===== src/rtl/alu_share_ctrl.sv =====
// alu_share_ctrl: shares one combinational ALU between two requesters (round-robin),
// buffering each result per requester. Define ALU_PSR_EN to keep the PSR flag register.

module alu #(
    parameter int WIDTH = 16
) (
    input  logic [WIDTH-1:0] a,
    input  logic [WIDTH-1:0] b,
    input  logic [3:0]       aluControl,
    output logic [WIDTH-1:0] result,
    output logic             C,
    output logic             L,
    output logic             F,
    output logic             Z,
    output logic             N
);
    logic [WIDTH:0] sum;
    logic [WIDTH:0] diff;

    assign sum  = {1'b0, a} + {1'b0, b};
    assign diff = {1'b0, a} - {1'b0, b};

    always_comb begin
        result = '0;
        C      = 1'b0;
        L      = 1'b0;
        F      = 1'b0;
        case (aluControl)
            4'b0000, 4'b1000: begin
                result = sum[WIDTH-1:0];
                C      = sum[WIDTH];
                F      = (a[WIDTH-1] == b[WIDTH-1]) && (sum[WIDTH-1] != a[WIDTH-1]);
            end
            4'b0001, 4'b0010: begin
                // C reports borrow; L is the unsigned a<b compare
                result = diff[WIDTH-1:0];
                C      = diff[WIDTH];
                L      = diff[WIDTH];
                F      = (a[WIDTH-1] != b[WIDTH-1]) && (diff[WIDTH-1] != a[WIDTH-1]);
            end
            4'b0011: result = a & b;
            4'b0100: result = a | b;
            4'b0101: result = a ^ b;
            default: result = '0;
        endcase
        Z = (result == '0);
        N = result[WIDTH-1];
    end
endmodule

module alu_share_ctrl #(
    parameter int WIDTH   = 16,
    parameter int RR_INIT = 0
) (
    input  logic             clk,
    input  logic             reset_n,
    input  logic             r0_req_valid,
    output logic             r0_req_ready,
    input  logic [3:0]       r0_op,
    input  logic [WIDTH-1:0] r0_a,
    input  logic [WIDTH-1:0] r0_b,
    output logic             r0_rsp_valid,
    input  logic             r0_rsp_ready,
    output logic [WIDTH-1:0] r0_result,
    output logic [4:0]       r0_flags,
    output logic             r0_err,
    input  logic             r1_req_valid,
    output logic             r1_req_ready,
    input  logic [3:0]       r1_op,
    input  logic [WIDTH-1:0] r1_a,
    input  logic [WIDTH-1:0] r1_b,
    output logic             r1_rsp_valid,
    input  logic             r1_rsp_ready,
    output logic [WIDTH-1:0] r1_result,
    output logic [4:0]       r1_flags,
    output logic             r1_err,
    output logic [4:0]       psr_flags
);
    typedef enum logic {IDLE, BUSY} state_t;

    state_t                     state_q, state_d;
    logic                       rr_q, rr_d;
    logic [3:0]                 op_q, op_d;
    logic [WIDTH-1:0]           a_q, a_d;
    logic [WIDTH-1:0]           b_q, b_d;
    logic                       id_q, id_d;
    logic [1:0]                 rsp_valid_q, rsp_valid_d;
    logic [1:0][WIDTH-1:0]      res_q, res_d;
    logic [1:0][4:0]            flags_q, flags_d;
    logic [1:0]                 err_q, err_d;

    logic                       elig0, elig1;
    logic                       grant_vld, grant_id;
    logic [WIDTH-1:0]           alu_res;
    logic                       alu_c, alu_l, alu_f, alu_z, alu_n;
    logic [4:0]                 alu_flags;
    logic                       op_arith, op_logic, op_legal;

    alu #(.WIDTH(WIDTH)) u_alu (
        .a          (a_q),
        .b          (b_q),
        .aluControl (op_q),
        .result     (alu_res),
        .C          (alu_c),
        .L          (alu_l),
        .F          (alu_f),
        .Z          (alu_z),
        .N          (alu_n)
    );

    assign alu_flags = {alu_c, alu_l, alu_f, alu_z, alu_n};
    assign op_arith  = op_q inside {4'b0000, 4'b1000, 4'b0001, 4'b0010};
    assign op_logic  = op_q inside {4'b0011, 4'b0100, 4'b0101};
    assign op_legal  = op_arith | op_logic;

    // Eligibility uses the registered buffer state, so a drain only frees the requester next cycle.
    assign elig0 = r0_req_valid & ~rsp_valid_q[0];
    assign elig1 = r1_req_valid & ~rsp_valid_q[1];

    always_comb begin
        grant_vld = 1'b0;
        grant_id  = 1'b0;
        if (elig0 && elig1) begin
            grant_vld = 1'b1;
            grant_id  = rr_q;
        end else if (elig0) begin
            grant_vld = 1'b1;
            grant_id  = 1'b0;
        end else if (elig1) begin
            grant_vld = 1'b1;
            grant_id  = 1'b1;
        end
    end

    assign r0_req_ready = (state_q == IDLE) & grant_vld & ~grant_id;
    assign r1_req_ready = (state_q == IDLE) & grant_vld & grant_id;

    always_comb begin
        state_d     = state_q;
        rr_d        = rr_q;
        op_d        = op_q;
        a_d         = a_q;
        b_d         = b_q;
        id_d        = id_q;
        rsp_valid_d = rsp_valid_q;
        res_d       = res_q;
        flags_d     = flags_q;
        err_d       = err_q;

        if (rsp_valid_q[0] && r0_rsp_ready) begin
            rsp_valid_d[0] = 1'b0;
            res_d[0]       = '0;
            flags_d[0]     = '0;
            err_d[0]       = 1'b0;
        end
        if (rsp_valid_q[1] && r1_rsp_ready) begin
            rsp_valid_d[1] = 1'b0;
            res_d[1]       = '0;
            flags_d[1]     = '0;
            err_d[1]       = 1'b0;
        end

        case (state_q)
            IDLE: begin
                if (grant_vld) begin
                    op_d    = grant_id ? r1_op : r0_op;
                    a_d     = grant_id ? r1_a  : r0_a;
                    b_d     = grant_id ? r1_b  : r0_b;
                    id_d    = grant_id;
                    rr_d    = ~grant_id;
                    state_d = BUSY;
                end
            end
            BUSY: begin
                // The target buffer was empty at grant, so no drain can collide with this write.
                res_d[id_q]       = op_legal ? alu_res : '0;
                flags_d[id_q]     = op_legal ? alu_flags : 5'b0;
                err_d[id_q]       = ~op_legal;
                rsp_valid_d[id_q] = 1'b1;
                state_d           = IDLE;
            end
            default: state_d = IDLE;
        endcase
    end

    always_ff @(posedge clk or negedge reset_n) begin
        if (!reset_n) begin
            state_q     <= IDLE;
            rr_q        <= (RR_INIT != 0);
            op_q        <= '0;
            a_q         <= '0;
            b_q         <= '0;
            id_q        <= 1'b0;
            rsp_valid_q <= '0;
            res_q       <= '0;
            flags_q     <= '0;
            err_q       <= '0;
        end else begin
            state_q     <= state_d;
            rr_q        <= rr_d;
            op_q        <= op_d;
            a_q         <= a_d;
            b_q         <= b_d;
            id_q        <= id_d;
            rsp_valid_q <= rsp_valid_d;
            res_q       <= res_d;
            flags_q     <= flags_d;
            err_q       <= err_d;
        end
    end

    assign r0_rsp_valid = rsp_valid_q[0];
    assign r1_rsp_valid = rsp_valid_q[1];
    assign r0_result    = res_q[0];
    assign r1_result    = res_q[1];
    assign r0_flags     = flags_q[0];
    assign r1_flags     = flags_q[1];
    assign r0_err       = err_q[0];
    assign r1_err       = err_q[1];

`ifdef ALU_PSR_EN
    logic [4:0] psr_q, psr_d;

    // Logical ops only refresh Z and N; carry/low/overflow keep their last arithmetic value.
    always_comb begin
        psr_d = psr_q;
        if (state_q == BUSY) begin
            if (op_arith) begin
                psr_d = alu_flags;
            end else if (op_logic) begin
                psr_d[1:0] = alu_flags[1:0];
            end
        end
    end

    always_ff @(posedge clk or negedge reset_n) begin
        if (!reset_n) begin
            psr_q <= '0;
        end else begin
            psr_q <= psr_d;
        end
    end

    assign psr_flags = psr_q;
`else
    assign psr_flags = 5'b0;
`endif

endmodule


===== config.mk =====
export PLATFORM = asap7
export DESIGN_NAME = alu_share_ctrl
export DESIGN_NICKNAME = d
export VERILOG_FILES = /design/src/rtl/alu_share_ctrl.sv
export SDC_FILE = /design/constraint.sdc
export NUM_CORES = 1
export LEC_CHECK = 0
export ABC_CLOCK_PERIOD_IN_PS = 502
export BUFFER_PORTS_ARGS = -buffer_cell BUFx2_ASAP7_75t_R
export CAP_MARGIN = 5
export CORE_ASPECT_RATIO = 0.7
export CORE_MARGIN = 3
export CORE_UTILIZATION = 58
export CORNER = TC
export DETAILED_ROUTE_END_ITERATION = 10
export PLACE_DENSITY_LB_ADDON = 0.25
export SLEW_MARGIN = 20
export SYNTH_ARGS = -nofsm -noshare
export SYNTH_HDL_FRONTEND = slang
export SYNTH_SLANG_ARGS = --single-unit

===== constraint.sdc =====
# times in ps, capacitances in fF
create_clock -name clk -period 502 [get_ports clk]
set_clock_uncertainty 5 [all_clocks]
set_input_delay 0 -clock clk [delete_from_list [all_inputs] [get_ports clk]]
set_output_delay 0 -clock clk [all_outputs]
set_load 5 [all_outputs]

==> impl_metrics.json, run 1 <==
{
  "synth_comb_area_leader": "compound AO/OA/AOI/OAI gates",
  "grt_max_degree": 53,
  "htreeDepth": 3,
  "p_leak_uw": 0.0892,
  "final_cell_count_no_fill": 1173,
  "critical_path_class": "reg -> reg",
  "final_hold_viol_count": 0,
  "swShare_pct": 48.8,
  "numCtsBuffers": 9,
  "layout_common_cells": "328 x BUFx2, 85 x DFFASRHQNx1, 85 x TIEHIx1",
  "dieWidth_um": 21.4,
  "viasPerCell": 7.50,
  "grt_pass1_wl_um": 4240,
  "min_to": "op_q[1]",
  "core_um2": 157,
  "holdPathStages": 5,
  "grt_overflow": 0,
  "power.internal_uw": 1140,
  "r2r-start": "b_q[6]",
  "syn_avg_cell_area_um2": 0.138,
  "ioPinCount": 131,
  "hpwl_um": 2030,
  "synthSimpleGateAreaFrac_pct": 14.7,
  "period_share_pct": 95.3,
  "netlist_area_um2": 95.7,
  "cp.arrival_ps": 525,
  "seqPwrFrac_pct": 19.4,
  "synth_cell_types": 45,
  "yosys_register_bits": 85,
  "worstSetupEndpointType": "flip-flop",
  "synth_compound_area_share_pct": 33.5,
  "final_nets": 1174,
  "cp.required_ps": 548,
  "initialDrtViolationCount": 198,
  "root_buffer": "BUFx4",
  "ys_warn_count": 1,
  "drv_cap": 0,
  "final_common_cell": "BUFx2",
  "layout-drive-gt1-share_pct": 47.2,
  "cts.path.max_buffers": 2,
  "diodes": 0,
  "syn_to_final_growth_pct": 31.2,
  "power_frac_clock_pct": 5.3,
  "dieArea_um2": 358,
  "post_cts.resized_instances": 0,
  "synthAdderAreaFrac_pct": 2.28,
  "cp_max_fo": 10,
  "worst-r2r-setup-slack_ps": 23,
  "slew_headroom_pct": 23.2,
  "fin_tns_setup_ps": 0,
  "antenna_left": 0,
  "wire_per_inst_um": 2.46,
  "p_per_area_nw_per_um2": 17800,
  "peakVddDrop_mv": 6.51,
  "p_sw_uw": 1090,
  "hp-class": "in -> reg",
  "synth_area_leaders": "DFFASRHQNx1 34%, OAI22x1 6.5%, AO21x1 6.2%",
  "drc": 0,
  "fp-row-count": 38,
  "layout_min_cycle_time_ps": 479,
  "reg2reg_to": "r1_flags[1]",
  "power.total_uw": 2230,
  "rsz0062_at_grt": "no",
  "reg2reg_depth": 11,
  "clk_pin_slew_worst_paths_ps": 31,
  "grt_usage_pct": 9.15,
  "dp.cells": 953,
  "syn_inst": 696,
  "holdCritStartpoint": "r1_op[1]",
  "clock_sinks": 85,
  "grt_pass1_vias": 8008,
  "area.sequential_um2": 32.2,
  "status": "finished clean",
  "multi_input_area_um2": 54.9,
  "cts_tree": "built",
  "fillCellCount": 694,
  "start_util_pct": 61.1,
  "drt_wl_total_um": 2880,
  "startpoint_type": "flip-flop",
  "ys_seq_area_share_pct": 33.7,
  "clock_latency_ps": 68,
  "synth_top_area_share_pct": 33.7,
  "synth-xor-area-share_pct": 6.91,
  "synth_top_area_cell": "DFFASRHQNx1",
  "async_flop_share_pct": 100,
  "drv_slew": 0,
  "clock.fmax_mhz": 2090,
  "tightest_slew_ps": 246,
  "synth_ff_type": "DFFASRHQNx1",
  "pwr-share-comb_pct": 75.3,
  "routed-via-count": 8793,
  "finalSetupViolCount": 0,
  "fin_util_pct": 80.1,
  "die_h_um": 16.7,
  "dr.pass1.iters": 4,
  "io_buffers": 125,
  "globalplace.congestion": 0.614
}
-- kinds of logic after synthesis --
kind of cell             Yosys count
flip-flops                        85
XOR/XNOR                          41
buffers and inverters            142
AND/OR/NAND/NOR                  155
adder cells (fa/ha/maj)           15
AO/OA/AOI/OAI                    256
other                              2
-- worst max-delay path, stage by stage (launching register included) --
cell,delay (ps)
DFFASRHQNx1,100
XOR2x2,60
NAND2x1,15
AO21x1,27
OR3x1,38
AOI21x1,21
AOI21x1,24
FAx1,47
AO221x1,36
AOI211x1,19
AND5x1,45
AO21x2,22
-- registers in the layout, summed over array words and instances, names as in the netlist --
register	count
a_q	16
b_q	16
err_q	2
id_q	1
op_q	4
r0_flags	5
r0_result	16
r1_flags	5
r1_result	16
rr_q	1
rsp_valid_q	2
state_q	1
-- cell usage after synthesis, drive strengths merged, types with 3 or more instances --
master     instances
DFFASRHQN         85
INV               85
AO21              72
BUF               57
OAI22             43
AO22              42
NAND2             35
AND2              29
XNOR2             27
AND3              26
NOR2              25
OA21              19
OR2               16
XOR2              14
MAJ               12
AND4              11
AOI21             11
OA211             11
AO221              9
AOI211             9
OAI21              8
OA31               6
AND5               5
AOI221             5
AOI22              5
AO32               4
OA22               4
OR3                4
AO222              3
FA                 3
-- power by group through the flow --
stage / combinational (uW) / clock, uW / sequential [uW]
after CTS: 1650 / 118 / 429
after global routing: 1730 / 124 / 439
after detailed placement: 1530 / 0 / 435
after global placement: 1510 / 0 / 431
after floorplan: 1390 / 0 / 374
final: 1680 / 117 / 433
-- how the worst max path moves through the flow --
| stage | to | start | cells after the start |
|---|---|---|---|
| after floorplan | r0_flags[1] | a_q[3] | 12 |
| after global placement | r1_flags[1] | b_q[6] | 11 |
| after detailed placement | r1_flags[1] | b_q[6] | 11 |
| after CTS | r1_flags[1] | b_q[6] | 11 |
| after global routing | r1_flags[1] | b_q[6] | 11 |
| final | r1_flags[1] | b_q[6] | 11 |
-- cell type report --
class,instances,area share (%)
clock buffers,9,0.731
clock inverters,6,0.627
inverters,85,2.97
multi-input cells,467,43.7
flip-flops and latches,85,25.6
well taps,76,1.76
tie cells,90,3.13
repair buffers,355,21.4
-- through the flow --
step / hold WS (ps) / cell area (um^2) / setup WS [ps]
after detailed placement: 9.85 / 108 / 35.1
after floorplan: -26.2 / 99.6 / 27.6
final: 3.59 / 126 / 23.4
after CTS: -3.72 / 124 / 27.5
after global routing: -2.16 / 126 / 13.6
after global placement: 9.37 / 108 / 43.9
-- per-layer routing --
layer	up-vias	track usage (%)	routed length [um]
M1	3156	-	-
M2	4638	18.3	840
M3	865	18.8	1400
M4	134	4.42	484
M5	0	3.08	152
M6	0	0	0
M7	-	0	0
-- what timing repair did --
action | 4_1_cts | 5_1_grt
hold buffers | 194 | 9
setup buffers | 0 | 0
endpoints found under the hold margin | 99 | 10
(Power assumes the default switching activity.)
==> inputs of run 2 (changes only) <==
--- a/config.mk
+++ b/config.mk
@@ -10,11 +10,11 @@
 export CAP_MARGIN = 5
 export CORE_ASPECT_RATIO = 0.7
 export CORE_MARGIN = 3
-export CORE_UTILIZATION = 58
+export CORE_UTILIZATION = 40
 export CORNER = TC
 export DETAILED_ROUTE_END_ITERATION = 10
+export MAX_ROUTING_LAYER = M5
 export PLACE_DENSITY_LB_ADDON = 0.25
-export SLEW_MARGIN = 20
 export SYNTH_ARGS = -nofsm -noshare
 export SYNTH_HDL_FRONTEND = slang
 export SYNTH_SLANG_ARGS = --single-unit
==> run 2 against run 1 <==
Compared with the run above: global-route usage up 0.30 points; utilization shrank 26 points; critical path depth unchanged; power is 0.26% lower; maximum frequency down 1.0%; worst hold slack better by 2.2 ps; highest routed layer unchanged.
==> impl_metrics.json, run 2 (synthesized netlist as in run 1, its figures left out) <==
{
  "status": "finished clean",
  "clock.fmax_mhz": 2070,
  "layout-drive-gt1-share_pct": 47.2,
  "globalplace.congestion": 0.651,
  "p_leak_uw": 0.0883,
  "grt_overflow": 0,
  "ioPinCount": 131,
  "viasPerCell": 7.15,
  "path_cells": "XOR2x2, NAND2x1, AO21x1, OR3x1, AOI21x1, AOI21x1, FAx1, AO221x1, AOI211x1, AND5x1, AO21x2",
  "cp_max_fo": 10,
  "worstSetupEndpointType": "flip-flop",
  "grt_max_degree": 50,
  "htreeDepth": 3,
  "layout_min_cycle_time_ps": 484,
  "final_cell_area_um2": 125,
  "hpwl_um": 2130,
  "root_buffer": "BUFx4",
  "p_per_area_nw_per_um2": 17700,
  "antenna_left": 0,
  "crit_path_frequent_cell": "AOI21x1",
  "routed-via-count": 8509,
  "cts_tree": "built",
  "final_nets": 1173,
  "layout_common_cells": "325 x BUFx2, 85 x DFFASRHQNx1, 85 x TIEHIx1",
  "place_area_um2": 109,
  "grt_pass1_wl_um": 4300,
  "numCtsBuffers": 9,
  "period_share_pct": 96.3,
  "final_hold_viol_count": 0,
  "cp.arrival_ps": 529,
  "cts.path.max_buffers": 2,
  "rsz0062_at_grt": "no",
  "drv_cap": 0,
  "hp-class": "in -> async",
  "path_delay_family": "compound AO/OA/AOI/OAI gates",
  "fp-row-count": 47,
  "die_h_um": 18.9,
  "core_um2": 234,
  "wire_per_inst_um": 2.39,
  "fin_tns_setup_ps": 0,
  "drt_wl_total_um": 2840,
  "syn_to_final_growth_pct": 30.9,
  "fin_util_pct": 53.6,
  "io_buffers": 125,
  "dieWidth_um": 24.5,
  "grt_usage_pct": 9.45,
  "path_buf_inv": 0,
  "cpPeakStageDelay_ps": 100,
  "initialDrtViolationCount": 160,
  "finalSetupViolCount": 0,
  "clk_pin_slew_worst_paths_ps": 30,
  "critical_path_class": "reg -> reg",
  "cts_setup_buffers": 0,
  "drc": 0,
  "drv_slew": 0,
  "cp_slowest_cell": "DFFASRHQNx1",
  "peakVddDrop_mv": 4.41,
  "dr.pass1.iters": 4,
  "dieArea_um2": 464,
  "slew_headroom_pct": 29.9,
  "tightest_slew_ps": 224,
  "fillCellCount": 1277,
  "clock_latency_ps": 70,
  "startpoint_type": "flip-flop",
  "final_common_cell": "BUFx2",
  "grt_pass1_vias": 7762,
  "clock_sinks": 85,
  "diodes": 0,
  "start_util_pct": 41.0,
  "hold_ws_ps": 5.82,
  "cp.required_ps": 548
}
-- run 2: changes by cell type in the layout (fill, tap and decap cells not counted), sizes merged --
cell,before,now
BUF,364,363
CKINVDC,1,0
INV,90,91
-- run 2: stage by stage --
| stage | setup slack, ps | power (uW) | instances |
|---|---|---|---|
| 6_report | 18.4 | 2220 | 1190 |
| 5_1_grt | 0.952 | 2310 | 1190 |
| 4_1_cts | 25.4 | 2220 | 1188 |
| 3_5_place_dp | 32.7 | 1980 | 974 |
| 3_3_place_gp | 39.1 | 1980 | 974 |
| 2_1_floorplan | 27.6 | 1760 | 784 |
-- run 2: power breakdown --
part / leakage [uW] / internal, uW / switching, uW / total, uW
clock: 0.00182 / 39.5 / 78.6 / 118
combinational: 0.0726 / 797 / 883 / 1680
sequential: 0.0138 / 307 / 120 / 426
total: 0.0883 / 1140 / 1080 / 2220
-- run 2: final cells by class --
| type | instances | area, um^2 | share of cell area, % |
|---|---|---|---|
| tie | 90 | 3.94 | 3.14 |
| clock inverter | 6 | 0.598 | 0.477 |
| sequential | 85 | 32.2 | 25.7 |
| tap | 94 | 2.74 | 2.19 |
| inverter | 85 | 3.73 | 2.98 |
| clock buffer | 9 | 0.919 | 0.733 |
| timing repair buffer | 354 | 26.3 | 21.0 |
| multi-input combinational | 467 | 54.9 | 43.8 |
-- run 2: worst register-to-register path, delay by kind of cell, from the launching register on --
| kind | cells | stage delay (ps) |
|---|---|---|
| xor+xnor | 1 | 60 |
| compound gates | 6 | 152 |
| flops | 1 | 100 |
| simple gates | 3 | 99 |
| fa+ha+maj | 1 | 49 |
-- run 2: what timing repair did --
action                    CTS  global route
gates resized for setup     0             0
hold endpoints to repair   88             2
hold buffers              199             2
-- run 2: path summary, 6_finish.rpt --
check                             startpoint            to  slack [ps]  cells after the start
worst max-delay path                  b_q[6]   r1_flags[1]          18                     11
worst min-delay path                 reset_n  r1_result[4]           6                      5
worst max register to register        b_q[6]   r1_flags[1]          18                     11
worst min register to register  r1_result[3]  r1_result[3]          51                      1
max in group asynchronous            reset_n        a_q[1]         406                      5
min in group clk                     r0_a[7]        a_q[7]           9                      6
-- run 2: layer usage --
metal / GRT usage [%] / wire (um) / share of wire [%]
M7: - / 0 / 0
M6: - / 0 / 0
M5: 2.02 / 135 / 4.7
M4: 2.50 / 303 / 11
M3: 14.3 / 1340 / 47
M2: 16.5 / 1070 / 38
==> inputs of run 3 (changes only) <==
--- a/config.mk
+++ b/config.mk
@@ -5,12 +5,12 @@
 export SDC_FILE = /design/constraint.sdc
 export NUM_CORES = 1
 export LEC_CHECK = 0
-export ABC_CLOCK_PERIOD_IN_PS = 502
+export ABC_CLOCK_PERIOD_IN_PS = 560
 export BUFFER_PORTS_ARGS = -buffer_cell BUFx2_ASAP7_75t_R
 export CAP_MARGIN = 5
 export CORE_ASPECT_RATIO = 0.7
 export CORE_MARGIN = 3
-export CORE_UTILIZATION = 40
+export CORE_UTILIZATION = 45
 export CORNER = TC
 export DETAILED_ROUTE_END_ITERATION = 10
 export MAX_ROUTING_LAYER = M5
==> constraint.sdc (replaced) <==
# times in ps, capacitances in fF
create_clock -name clk -period 560 [get_ports clk]
set_clock_uncertainty 5 [all_clocks]
set_input_delay 0 -clock clk [delete_from_list [all_inputs] [get_ports clk]]
set_output_delay 0 -clock clk [all_outputs]
set_load 5 [all_outputs]
==> run 3 against run 2 <==
Compared with the run above: global-route usage grew 0.56 points; first-iteration DRC count grew 31%; wire length shrank 2.2%; power shrank 11%; critical path depth is the same; die area shrank 8.1%; worst setup slack gained 39 ps; cell count shrank 1.5%; flip-flop and latch count is the same; register-to-register slack gained 39 ps.
==> impl_metrics.json, run 3 (synthesized netlist as in run 1, its figures left out) <==
{
  "tightest_slew_ps": 250,
  "antenna_left": 0,
  "cp.required_ps": 605,
  "cts.path.max_buffers": 2,
  "initialDrtViolationCount": 210,
  "grt_max_degree": 49,
  "clk_pin_slew_worst_paths_ps": 32,
  "ioPinCount": 131,
  "slew_headroom_pct": 22.0,
  "grt_pass1_wl_um": 4200,
  "drt_wl_total_um": 2780,
  "place_area_um2": 108,
  "drv_cap": 0,
  "top_usage_layer": "M2",
  "dp.cells": 955,
  "status": "finished clean",
  "p_per_area_nw_per_um2": 15800,
  "final_common_cell": "BUFx2",
  "viasPerCell": 7.16,
  "startpoint_type": "flip-flop",
  "dr.pass1.iters": 4,
  "drv_slew": 0,
  "io_buffers": 125,
  "power_frac_clock_pct": 5.8,
  "drc": 0,
  "p_sw_uw": 960,
  "wire_per_inst_um": 2.37,
  "final_hold_viol_count": 0,
  "fillCellCount": 1154,
  "final_nets": 1160,
  "finalSetupViolCount": 0,
  "use_m2_pct": 17.3,
  "fp-row-count": 44,
  "layout-drive-gt1-share_pct": 46.6,
  "reg2reg_depth": 11,
  "layout_min_cycle_time_ps": 502,
  "pwr-share-comb_pct": 74.1,
  "globalplace.congestion": 0.654,
  "clock_sinks": 85,
  "htreeDepth": 3,
  "hp-class": "in -> async",
  "fin_tns_setup_ps": 0,
  "cts_tree": "built",
  "layout_common_cells": "326 x BUFx2, 85 x DFFASRHQNx1, 85 x TIEHIx1",
  "hpwl_um": 2030,
  "numCtsBuffers": 9,
  "dieWidth_um": 23.4,
  "final_cell_area_um2": 125,
  "power.internal_uw": 1010,
  "grt_usage_pct": 10.0,
  "grt_pass1_vias": 7564,
  "critical_path_class": "reg -> reg",
  "dieArea_um2": 427,
  "period_share_pct": 89.7,
  "worstSetupEndpointType": "flip-flop",
  "peakVddDrop_mv": 4.23,
  "die_h_um": 18.2,
  "cp.arrival_ps": 548,
  "clock_latency_ps": 69,
  "clock.fmax_mhz": 1990,
  "p_leak_uw": 0.0872,
  "seqPwrFrac_pct": 20.1,
  "m3_usage_pct": 15.0,
  "grt_overflow": 0,
  "final_cell_count_no_fill": 1172,
  "swShare_pct": 48.6,
  "syn_to_final_growth_pct": 30.3,
  "m4_usage_pct": 2.75,
  "cts_setup_buffers": 0,
  "start_util_pct": 46.4,
  "diodes": 0,
  "cp_max_fo": 7,
  "rsz0062_at_grt": "no",
  "routed-via-count": 8392,
  "root_buffer": "BUFx4",
  "core_um2": 207
}
run 3: repair_timing:
item	CTS	global route
gates resized for setup	0	0
endpoints found under the hold margin	92	6
hold buffers	195	6
run 3: worst max-delay path, cell delays in order, from the launching register on:
cell         delay [ps]
DFFASRHQNx1          93
XOR2x1               55
AND2x2               31
AOI211x1             35
OR3x1                47
AOI21x1              21
AOI21x1              24
FAx1                 48
AO221x1              37
AOI211x1             18
AND5x1               45
AO21x2               22
run 3: final cells by class:
type                       count  area, um^2  area share, %
clock inverter                 6        1.06          0.853
multi-input combinational    467        54.9           44.0
clock buffer                  10        1.09          0.877
timing repair buffer         341        25.2           20.2
inverter                      85        3.73           2.99
sequential                    85        32.2           25.8
tie                           90        3.94           3.16
tap                           88        2.57           2.06
run 3: worst paths after layout:
kind	slack, ps	to	startpoint
worst min register to register	51	r1_result[13]	r1_result[13]
worst max register to register	58	r0_flags[1]	a_q[4]
max in group asynchronous	463	r0_result[0]	reset_n
worst max-delay path	58	r0_flags[1]	a_q[4]
worst min-delay path	4	a_q[14]	reset_n
min in group clk	8	a_q[5]	r0_a[5]
run 3: metal layers:
layer | up-vias | routed length, um
M2 | 4583 | 1040
M7 | - | 0
M1 | 3132 | -
M3 | 564 | 1300
M5 | 0 | 137
M6 | 0 | 0
M4 | 113 | 308
run 3: power by group through the flow:
stage               clock network [uW]  logic (uW)  registers [uW]
floorplan                            0        1240             335
global placement                     0        1340             400
detailed placement                   0        1340             401
CTS                                117        1450             396
global route                       121        1520             404
finish                             115        1460             397
run 3: per-stage QoR:
step / utilization [%] / power (uW) / setup WS, ps / hold slack (ps)
after floorplan: - / 1580 / 85.6 / -26.2
after global placement: 52.1 / 1740 / 75.8 / 10.4
after detailed placement: 52.2 / 1750 / 70.3 / 10.5
after CTS: 60.2 / 1960 / 58.7 / -5.23
after global routing: 60.4 / 2050 / 41.9 / 4.38
final: 60.4 / 1970 / 57.8 / 3.63
